<file path="config.mk">
export PLATFORM = asap7
export DESIGN_NAME = instruction_fetch_ctrl
export DESIGN_NICKNAME = d
export VERILOG_FILES = /design/src/rtl/fetch_pkg.sv /design/src/rtl/instruction_fetch_ctrl.sv
export SDC_FILE = /design/constraint.sdc
export NUM_CORES = 1
export LEC_CHECK = 0
export ABC_AREA = 1
export BUFFER_PORTS_ARGS = -buffer_cell BUFx2_ASAP7_75t_R
export CORE_MARGIN = 1.5
export CORE_UTILIZATION = 59
export CORNER = TC
export CTS_CLUSTER_SIZE = 10
export DETAILED_ROUTE_END_ITERATION = 10
export PLACE_DENSITY = 0.84
export SLEW_MARGIN = 5
export SYNTH_ARGS = -nofsm -noshare
export SYNTH_HDL_FRONTEND = slang
export SYNTH_SLANG_ARGS = --single-unit
</file>
<file path="constraint.sdc">
# times in ps, capacitances in fF
create_clock -name clk -period 530 [get_ports clk]
set_input_delay 53 -clock clk [delete_from_list [all_inputs] [get_ports clk]]
set_output_delay 53 -clock clk [all_outputs]
set_load 2 [all_outputs]
</file>
<file path="src/rtl/fetch_pkg.sv">
// Shared types and helpers for the instruction fetch controller.
package fetch_pkg;

   typedef enum logic [1:0] {
      IDLE  = 2'd0,
      RUN   = 2'd1,
      DRAIN = 2'd2,
      FAULT = 2'd3
   } fetch_state_e;

   // addi x0, x0, 0
   localparam logic [31:0] NOP_INSTR = 32'h0000_0013;

   // A PC is usable when it is word aligned and inside the instruction memory.
   function automatic logic pc_ok(input logic [31:0] pc, input int unsigned mem_words);
      logic [31:0] limit;
      limit = 32'(mem_words) << 2;
      return (pc[1:0] == 2'b00) && (pc < limit);
   endfunction

endpackage

</file>
<file path="src/rtl/instruction_fetch_ctrl.sv">
// Instruction fetch controller: owns the PC, drives the combinational instruction
// memory and registers each returned word into a one-entry fetch buffer offered
// downstream. Handles start/halt, redirects and PC faults.
//
// Handshake: a packet transfers on every rising edge where if_valid && if_ready.
// if_valid never drops without a transfer except on redirect squash, fault or
// reset; if_pc/if_instr are stable while if_valid && !if_ready.
module instruction_fetch_ctrl #(
   parameter logic [31:0] RESET_PC  = 32'h0000_0000,
   parameter int unsigned MEM_WORDS = 128,
   parameter logic [31:0] NOP_INSTR = fetch_pkg::NOP_INSTR
) (
   input  logic        clk,
   input  logic        rst_n,
   input  logic        start,
   input  logic        halt_req,
   input  logic        redirect_valid,
   input  logic [31:0] redirect_pc,
   output logic [31:0] imem_address,
   input  logic [31:0] imem_instruction,
   output logic        if_valid,
   input  logic        if_ready,
   output logic [31:0] if_pc,
   output logic [31:0] if_instr,
   output logic [1:0]  state,
   output logic        fault,
   output logic [31:0] fault_pc,
   output logic [31:0] fetch_count
);
   import fetch_pkg::*;

   fetch_state_e state_q, state_n;
   logic [31:0]  pc_q, pc_n;
   logic         valid_q, valid_n;
   logic [31:0]  if_pc_q, if_pc_n;
   logic [31:0]  instr_q, instr_n;
   logic         fault_q, fault_n;
   logic [31:0]  fault_pc_q, fault_pc_n;
   logic [31:0]  count_q, count_n;
   logic         handshake;
   logic         slot_free;

   assign handshake = valid_q && if_ready;
   assign slot_free = !valid_q || if_ready;

   // State and datapath registers, cleared asynchronously.
   always_ff @(posedge clk or negedge rst_n) begin
      if (!rst_n) begin
         state_q    <= IDLE;
         pc_q       <= RESET_PC;
         valid_q    <= 1'b0;
         if_pc_q    <= 32'h0;
         instr_q    <= NOP_INSTR;
         fault_q    <= 1'b0;
         fault_pc_q <= 32'h0;
         count_q    <= 32'h0;
      end else begin
         state_q    <= state_n;
         pc_q       <= pc_n;
         valid_q    <= valid_n;
         if_pc_q    <= if_pc_n;
         instr_q    <= instr_n;
         fault_q    <= fault_n;
         fault_pc_q <= fault_pc_n;
         count_q    <= count_n;
      end
   end

   // Next state: redirect first (may fault), then per-state sequencing and capture.
   always_comb begin
      state_n    = state_q;
      pc_n       = pc_q;
      valid_n    = valid_q && !if_ready;
      if_pc_n    = if_pc_q;
      instr_n    = instr_q;
      fault_n    = fault_q;
      fault_pc_n = fault_pc_q;
      count_n    = handshake ? count_q + 32'd1 : count_q;

      if (state_q != FAULT) begin
         if (redirect_valid) begin
            valid_n = 1'b0;
            if (pc_ok(redirect_pc, MEM_WORDS)) begin
               pc_n = redirect_pc;
            end else begin
               fault_n    = 1'b1;
               fault_pc_n = redirect_pc;
               state_n    = FAULT;
            end
         end

         if (state_n != FAULT) begin
            case (state_q)
               IDLE: begin
                  if (start) state_n = RUN;
               end
               RUN: begin
                  if (halt_req) begin
                     state_n = DRAIN;
                  end else if (!redirect_valid && slot_free) begin
                     if (pc_ok(pc_q, MEM_WORDS)) begin
                        if_pc_n = pc_q;
                        instr_n = imem_instruction;
                        valid_n = 1'b1;
                        pc_n    = pc_q + 32'd4;
                     end else begin
                        fault_n    = 1'b1;
                        fault_pc_n = pc_q;
                        valid_n    = 1'b0;
                        state_n    = FAULT;
                     end
                  end
               end
               DRAIN: begin
                  if (slot_free) state_n = IDLE;
               end
               default: ;
            endcase
         end
      end
   end

   assign imem_address = pc_q;
   assign if_valid     = valid_q;
   assign if_pc        = if_pc_q;
   assign if_instr     = valid_q ? instr_q : NOP_INSTR;
   assign state        = state_q;
   assign fault        = fault_q;
   assign fault_pc     = fault_pc_q;
   assign fetch_count  = count_q;

endmodule

</file>
==> results of run 1 <==
[registers in the layout (all words and copies together) (netlist names)]
signal,cells
fault,1
imem_address,32
if_pc,32
fetch_count,32
state,2
instr_q,32
fault_pc,32
if_valid,1
[placed cells by master, fill, tap and decap left out, types with 7 or more instances in the layout]
cell,count
NAND2x1,70
AO21x1,42
TIEHIx1,164
AND3x1,13
NOR2x1,126
NAND3x1,7
AOI21x1,21
NOR3x1,12
BUFx2,301
AND4x1,15
BUFx10,17
AND2x2,64
DFFASRHQNx1,164
OAI21x1,33
INVx1,145
AOI22x1,31
XOR2x2,24
[through the flow]
step / power [W] / hold slack, ps / instances / setup WS [ps] / util (%)
global route: 0.000668 / 0.416 / 1410 / 115 / 78.0
floorplan: 0.000308 / 26.3 / 997 / 229 / -
CTS: 0.000650 / 2.25 / 1405 / 136 / 77.8
finish: 0.000650 / 3.75 / 1410 / 133 / 78.0
global placement: 0.000339 / 55.9 / 1311 / 149 / 73.1
detailed placement: 0.000340 / 56.7 / 1311 / 139 / 73.1
[layer usage]
metal  vias to the layer above  global-route usage [%]
M7                           -                       0
M6                           0                       0
M5                           0                    2.70
M4                         140                    4.30
M3                         682                    22.1
M2                        4755                    24.7
M1                        3338                       -
[final cells by class]
type | instances | area, um2 | area share, %
Tap cell | 104 | 3.03 | 1.93
Timing Repair Buffer | 309 | 22.8 | 14.5
Multi-Input combinational cell | 489 | 50.6 | 32.2
Sequential cell | 164 | 62.2 | 39.5
Inverter | 149 | 6.59 | 4.19
Clock buffer | 21 | 3.99 | 2.54
Clock inverter | 10 | 0.904 | 0.575
Tie cell | 164 | 7.17 | 4.56
[logic make-up after synthesis]
family,count (synthesis)
simple gates,321
buf+inv,180
flops,164
compound gates,144
xor+xnor,24
other cells,1
[path summary, 6_finish.rpt]
| check | cells past startpoint | from | slack [ps] | to |
|---|---|---|---|---|
| min | 3 | imem_instruction[21] | 4 | instr_q[21]$_DFFE_PN0P_ |
| min reg2reg | 1 | fault$_DFFE_PN0P_ | 58 | fault$_DFFE_PN0P_ |
| max in group asynchronous | 4 | rst_n | 353 | instr_q[13]$_DFFE_PN0P_ |
| min in group asynchronous | 3 | rst_n | 16 | fault_pc[21]$_DFFE_PN0P_ |
| max | 8 | state[1]$_DFFE_PN0P_ | 133 | imem_address[5]$_DFFE_PN0P_ |
| max reg2reg | 8 | state[1]$_DFFE_PN0P_ | 133 | imem_address[5]$_DFFE_PN0P_ |
[worst register-to-register path, stage delays in order, from the launching register on]
cell and delay [ps]:
DFFASRHQNx1 78, NAND2x1 31, NOR2x1 23, NAND2x2 25
INVx2 20, NAND3x2 74, AOI21x1 93, NOR2x1 30
AOI21x1 13
[where the power goes]
group / switching [W] / total [W] / internal, W
logic: 0.0000514 / 0.0000851 / 0.0000336
registers: 0.00000461 / 0.000258 / 0.000253
clock network: 0.000144 / 0.000307 / 0.000164
==> summary.txt, run 1 <==
Route
  • Post-route ant nets: 0
  • DRC Markers: 0
  • M3 WL: 1.34 mm
  • Vias: 8915
  • M2 WL: 947 um
  • DRT iter0 DRCs: 195
  • DR top layer: M5
  • Initial DRT Pass Iterations: 3
  • M4 WL: 339 um
  • Via/cell ratio: 6.32
  • WL final: 2.74 mm
  • Detail-routed net length per standard cell: 1.94 um

Clocking
  • Root Driver: BUFx4
  • Hold_buf cts: 63
  • CTS Sinks: 164
  • CTS clk-pin slew, worst paths: 17 ps
  • Latest clock arrival within the worst-skew pair: 87 ps
  • CTS tree: built
  • Post_cts resized: 0
  • Total CTS buffers: 17
  • # H-tree levels: 4
  • Post-CTS setup buffers: 0
  • Maximum buffer depth of the clock tree: 2

Synthesis
  • Ys flop type: DFFASRHQNx1
  • Adder-Cell Fraction of Synth Area: 0%
  • Post-synthesis cell type count: 34
  • Compound-cell area share of the yosys netlist: 13.4%
  • Mapped Area: 122 um2
  • Largest family of logic cells by synthesized area: simple AND/OR/NAND/NOR gates
  • Synth Instances: 834
  • Yosys top cell by area: DFFASRHQNx1
  • XOR/XNOR Fraction of Synth Area: 3.14%
  • Syn avg cell area: 0.147 um2
  • FFs w/ async S/R, synth: 100%
  • Yosys warns: 1
  • Post-synth top cells: 164 x DFFASRHQNx1, 145 x INVx1, 126 x NOR2x1
  • Top cells by area, synth: DFFASRHQNx1 51%, NOR2x1 9.0%, INVx1 5.2%
  • Simple-Gate Fraction of Synth Area: 24.8%
  • Most frequent cell after synthesis: DFFASRHQNx1
  • FF+latch count, synth: 164
  • Top-area cell type share of the netlist area: 50.8%
  • Register area share after synthesis: 50.8%

Floorplanning
  • IO Count: 234
  • Die area: 303 um2
  • Die H: 17.4 um
  • Die width: 17.4 um
  • Core area: 202 um2
  • Initial Util: 60.7%
  • Placement row count: 52

Power
  • Max VDD drop: 2240 uV
  • Static Leak: 125 nW
  • Pwr dens: 4130 nW/um2

Timing
  • Achievable Freq: 2520 MHz
  • Final setup vio count: 0
  • RSZ-0062 raised after global routing: false
  • Fin. Hold Viols: 0
  • Crit path time final: 397 ps
  • Fin crit share: 75.0%
  • Final TNS setup: 0 ps
  • Worst slew pin tran: 209 ps
  • Clk_skew: 7.38 ps
  • Final slew viol count: 0
  • Max_slew headroom: 34.6%

GRT
  • GR Overflow Total: 0
  • Vias in the first global route: 8184
  • First-pass GRT wire length: 4.28 mm
  • Global-route usage over all layers: 11.0%
  • Largest net degree at the start of global routing: 66

Placement
  • GPL Wtd Cong: 0.580
  • Placed inst area: 147 um2
  • Dpl hpwl: 2.08 mm
  • IO Port Bufs: 233

Worst setup path
  • Crit path max-delay family: simple AND/OR/NAND/NOR gates
  • Cells along the critical path: NAND2x1 > NOR2x1 > NAND2x2 > INVx2 > NAND3x2 > AOI21x1 > NOR2x1 > AOI21x1
  • CP arrival: 473 ps
  • CP Max Fanout: 34
  • CP peak stage delay: 90 ps
  • CP bufs+invs: 1
  • CP Capture Type: flip-flop
  • Crit Path Category: reg2reg
  • Critical Path RT: 605 ps
  • Worst Setup Start Kind: flip-flop
  • CP max-delay cell: AOI21x1

Worst hold path
  • Worst Hold Class: in2reg

Cells and area
  • Share of cells above drive strength 1: 34.7%
  • Design area: 157 um2
  • Antenna cell count: 0
  • Layout filler cell count: 988
  • Area Growth Syn to Fin: 28.4%
  • Nets: 1364

Run status
  • Status: finished, final reports clean

Flow run
  • Max_cap viols: 0
Note: power is estimated with default switching activity, not from simulation.
==> inputs of run 2 (changes only) <==
Settings changed: CORE_UTILIZATION 59 to 50, PLACE_DENSITY 0.84 to 0.76.
Clock period 530 ps to 360 ps, I/O delays scaled along.
==> run 2 against run 1 <==
Non-clock buffer count grew 72; first-iteration DRC count up 24%; clock-buffer cell count down 2; via count up 3.4%; total power rose by 52%.
==> summary.txt, run 2 (synthesis results as in run 1) <==
GRT
  • GR Overflow Total: 0
  • M4 usage: 4.34%
  • Global-route usage over all layers: 10.1%
  • Vias in the first global route: 8782
  • First-pass GRT wire length: 4.57 mm
  • M3 usage: 19.9%
  • Gr busiest metal: M2
  • Largest net degree at the start of global routing: 65
  • M2 GRT Util: 23.4%

Placement
  • IO Port Bufs: 233
  • GPL Wtd Cong: 0.552
  • Dpl hpwl: 2.12 mm

Clocking
  • CTS Sinks: 164
  • Latest clock arrival within the worst-skew pair: 86 ps
  • Maximum buffer depth of the clock tree: 2
  • Total CTS buffers: 17
  • Post_cts resized: 0
  • Root Driver: BUFx4
  • CTS tree: built
  • # H-tree levels: 4
  • CTS clk-pin slew, worst paths: 17 ps
  • Post-CTS setup buffers: 0

Route
  • M4 WL: 412 um
  • Via/cell ratio: 6.17
  • M3 WL: 1.36 mm
  • DRC Markers: 0
  • WL final: 2.88 mm
  • Initial DRT Pass Iterations: 4
  • M2 WL: 1.01 mm
  • Post-route ant nets: 0
  • Vias: 9218
  • Detail-routed net length per standard cell: 1.93 um
  • DRT iter0 DRCs: 241

Timing
  • Final TNS setup: 0 ps
  • Worst slew pin tran: 157 ps
  • RSZ-0062 raised after global routing: false
  • Clk_skew: 7.11 ps
  • Fin. Hold Viols: 0
  • Final slew viol count: 0
  • Final setup vio count: 0
  • Achievable Freq: 3000 MHz
  • Hold slack: 3.89 ps
  • Crit path time final: 333 ps
  • Max_slew headroom: 51.0%
  • Fin crit share: 92.6%

Run status
  • Status: finished, final reports clean

Power
  • Max VDD drop: 3150 uV
  • PnR Total Power: 0.000990 W
  • Pwr dens: 6030 nW/um2
  • Static Leak: 132 nW

Floorplanning
  • Placement row count: 57
  • Die width: 18.7 um
  • Core area: 240 um2
  • IO Count: 234
  • Initial Util: 51.0%
  • Die area: 348 um2
  • Die H: 18.7 um

Cells and area
  • Nets: 1436
  • Area Growth Syn to Fin: 34.0%
  • Commonest non-fill, non-tap cell in the layout: BUFx2
  • Antenna cell count: 0
  • Layout filler cell count: 1240
  • Share of cells above drive strength 1: 38.1%
  • Commonest cells after routing, fill and taps aside: 365 x BUFx2, 164 x DFFASRHQNx1, 164 x TIEHIx1, 145 x INVx1, 126 x NOR2x1

Worst setup path
  • Worst Setup Start Kind: flip-flop
  • Critical Path RT: 424 ps
  • CP arrival: 397 ps
  • CP Max Fanout: 30
  • Crit Path Category: reg2reg
  • Critical register-to-register path startpoint: imem_address[9]$_DFFE_PN0P_
  • CP Capture Type: flip-flop
  • Crit path launch: imem_address[9]$_DFFE_PN0P_

Flow run
  • Max_cap viols: 0

Worst hold path
  • Worst Hold Class: in2async
-- run 2: cell types whose count changed in the layout (fill, tap and decap cells not counted) --
| cell | previous run | this run |
|---|---|---|
| BUFx10 | 17 | 19 |
| BUFx2 | 301 | 365 |
| BUFx3 | 6 | 9 |
| BUFx6f | 2 | 5 |
| BUFx8 | 2 | 0 |
| CKINVDCx5p33 | 0 | 3 |
| INVx3 | 4 | 2 |
| INVx5 | 3 | 2 |
| INVx6 | 1 | 3 |
| INVx8 | 0 | 1 |
-- run 2: routing by layer --
| layer | vias up | part of all wire (%) |
|---|---|---|
| M7 | - | 0 |
| M6 | 0 | 0 |
| M5 | 0 | 3.3 |
| M4 | 120 | 14 |
| M3 | 668 | 47 |
| M2 | 4947 | 35 |
| M1 | 3483 | - |
-- run 2: worst max-delay path, cell delays in order (launching register included) --
cell	delay, ps
DFFASRHQNx1	77
NAND2x1	25
NOR2x1	14
NAND2x1	17
NOR2x1	27
AOI21x1	23
BUFx3	58
AOI22x1	28
OAI21x1	18
-- run 2: area by class of cell --
class	instances	area, um2	share of cell area [%]
well taps	114	3.32	2.03
clock buffers	19	3.78	2.30
tie cells	164	7.17	4.37
flip-flops and latches	164	62.2	37.9
repair buffers	381	28.4	17.3
multi-input cells	489	50.6	30.9
inverters	149	6.59	4.02
clock inverters	13	2.00	1.22
-- run 2: what timing repair did --
action	CTS	global route
hold endpoints to repair	124	1
hold buffers	132	1
endpoints found under the setup margin	0	0
-- run 2: final timing paths --
kind	endpoint	slack, ps	cells after the start
worst max-delay path	fault_pc[25]$_DFFE_PN0P_	27	8
worst min-delay path	instr_q[2]$_DFFE_PN0P_	4	3
worst max register to register	fault_pc[25]$_DFFE_PN0P_	27	8
worst min register to register	fault$_DFFE_PN0P_	58	1
max in group asynchronous	imem_address[22]$_DFFE_PN0P_	259	4
min in group clk	fault_pc[15]$_DFFE_PN0P_	5	5
-- run 2: power breakdown --
part | switching (W) | internal [W]
Combinational | 0.0000791 | 0.0000592
Clock | 0.000232 | 0.000240
Sequential | 0.00000725 | 0.000372
-- run 2: metrics by stage --
stage / instance area [um2] / worst slack, ps / util [%] / std cells
after global routing: 164 / 13.5 / 68.3 / 1493
after detailed placement: 149 / 41.3 / 61.9 / 1328
after CTS: 164 / 33.1 / 68.3 / 1492
after floorplan: 130 / 59.1 / - / 997
after global placement: 149 / 38.6 / 61.9 / 1328
final: 164 / 26.6 / 68.3 / 1493
==> inputs of run 3 (changes only) <==
Settings changed: CELL_PAD_IN_SITES_DETAIL_PLACEMENT set to 1, CELL_PAD_IN_SITES_GLOBAL_PLACEMENT set to 1, CORE_UTILIZATION 50 to 39, PLACE_DENSITY 0.76 to 0.75.
==> run 3 against run 2 <==
Sequential share of layout area rose by 0.068 points; combinational power barely moved; final cell count rose by 1.4%; largest power group unchanged.
==> summary.txt, run 3 (synthesis results as in run 1) <==
Timing
  • Final TNS setup: 0 ps
  • Worst slew pin tran: 265 ps
  • Final setup vio count: 0
  • Fin crit share: 93.9%
  • Fin. Hold Viols: 0
  • Clk_skew: 7.05 ps
  • RSZ-0062 raised after global routing: false
  • Post-route setup slack: 21.9 ps
  • Max_slew headroom: 17.0%
  • Crit path time final: 338 ps
  • Achievable Freq: 2960 MHz
  • Final slew viol count: 0

Worst setup path
  • Crit path max-delay family: simple AND/OR/NAND/NOR gates
  • Crit Path Category: reg2reg
  • Cells along the critical path: NAND2x1 > NOR2x1 > NAND2x2 > AOI21x1 > OAI21x1 > BUFx6f > NAND2x1 > OAI21x1
  • CP Capture Type: flip-flop
  • CP Max Fanout: 25
  • CP peak stage delay: 77 ps
  • Critical Path RT: 425 ps
  • CP max-delay cell: DFFASRHQNx1
  • Worst Setup Start Kind: flip-flop
  • CP bufs+invs: 1
  • CP arrival: 403 ps

Placement
  • Placed inst area: 149 um2
  • GPL Wtd Cong: 0.558
  • Dpl hpwl: 2.32 mm
  • Place WS: 27.6 ps
  • IO Port Bufs: 233

Clocking
  • Post-CTS setup buffers: 0
  • CTS tree: built
  • # H-tree levels: 4
  • CTS Sinks: 164
  • CTS clk-pin slew, worst paths: 17 ps
  • Total CTS buffers: 17
  • Maximum buffer depth of the clock tree: 2
  • Root Driver: BUFx4
  • Latest clock arrival within the worst-skew pair: 87 ps

Worst hold path
  • Worst Hold Class: in2reg

GRT
  • Gr busiest metal: M2
  • Global-route usage over all layers: 9.13%
  • Vias in the first global route: 9076
  • First-pass GRT wire length: 5.01 mm
  • M3 usage: 18.4%
  • GR Overflow Total: 0
  • M2 GRT Util: 19.9%
  • Largest net degree at the start of global routing: 69
  • M4 usage: 3.63%

Route
  • DRT iter0 DRCs: 166
  • WL final: 3.24 mm
  • Initial DRT Pass Iterations: 3
  • Post-route ant nets: 0
  • Detail-routed net length per standard cell: 2.14 um
  • Via/cell ratio: 6.21
  • DRC Markers: 0
  • Vias: 9405

Floorplanning
  • IO Count: 234
  • Die area: 429 um2
  • Initial Util: 39.5%
  • Die width: 20.7 um
  • Core area: 310 um2
  • Placement row count: 65
  • Die H: 20.7 um

Power
  • Max VDD drop: 2530 uV
  • Pwr dens: 5750 nW/um2
  • Static Leak: 132 nW

Cells and area
  • Design area: 164 um2
  • Share of cells above drive strength 1: 38.4%
  • Commonest non-fill, non-tap cell in the layout: BUFx2
  • Antenna cell count: 0
  • Commonest cells after routing, fill and taps aside: 374 x BUFx2, 164 x DFFASRHQNx1, 164 x TIEHIx1, 145 x INVx1, 126 x NOR2x1
  • Area Growth Syn to Fin: 33.7%
  • Nets: 1444

Run status
  • Status: finished, final reports clean

Flow run
  • Max_cap viols: 0
[run 3: cell types whose count changed in the layout (fill, tap and decap cells not counted), moves of 3 or more]
cell / delta
BUFx2: +9
CKINVDCx5p33: -3
INVx3: +4
INVx6: -3
BUFx10: -3
[run 3: path summary, 6_finish.rpt]
check                                     startpoint                           to  slack (ps)  depth (start not counted)
min in group asynchronous                      rst_n  imem_address[8]$_DFFE_PN0P_          10                          3
worst min-delay path            imem_instruction[17]      instr_q[17]$_DFFE_PN0P_           4                          4
max in group asynchronous                      rst_n       instr_q[4]$_DFFE_PN1P_         236                          3
worst max register to register  state[1]$_DFFE_PN0P_     fault_pc[12]$_DFFE_PN0P_          22                          8
worst max-delay path            state[1]$_DFFE_PN0P_     fault_pc[12]$_DFFE_PN0P_          22                          8
worst min register to register     fault$_DFFE_PN0P_            fault$_DFFE_PN0P_          59                          1
[run 3: layer usage]
metal  routed length [um]  vias to the layer above
M1                      -                     3496
M2                   1190                     5204
M3                   1570                      570
M4                    353                      135
M5                    124                        0
M6                      0                        0
M7                      0                        -
[run 3: final cells by class]
type	count	area, um2
clock buffers	20	3.69
clock inverters	9	0.714
fillers	2261	146
inverters	149	6.59
multi-input cells	489	50.6
flip-flops and latches	164	62.2
well taps	130	3.79
tie cells	164	7.17
repair buffers	389	29.0
[run 3: timing repair]
item | in CTS | in global routing
hold buffers | 134 | 6
hold endpoints to repair | 142 | 6
endpoints found under the setup margin | 0 | 0
gates resized for setup | 0 | 0
[run 3: stage by stage]
stage               std cells  hold WS [ps]  total power [W]  utilization (%)
floorplan                 997          9.33         0.000454                -
global placement         1345          57.7         0.000502             48.1
detailed placement       1345          56.1         0.000503             48.1
CTS                      1508         0.257         0.000949             52.7
global route             1514         0.143         0.000974             52.9
finish                   1514          3.87         0.000942             52.9
[run 3: power breakdown]
group / internal (W) / switching (W) / total, W
sequential: 0.000373 / 0.00000693 / 0.000380
clock: 0.000219 / 0.000203 / 0.000421
combinational: 0.0000598 / 0.0000810 / 0.000141
[run 3: tightest hold or removal path: cells and delay by family]
kind,cells,cell delay [ps]
buffers and inverters,3,49
AOI/OAI and AO/OA,1,19
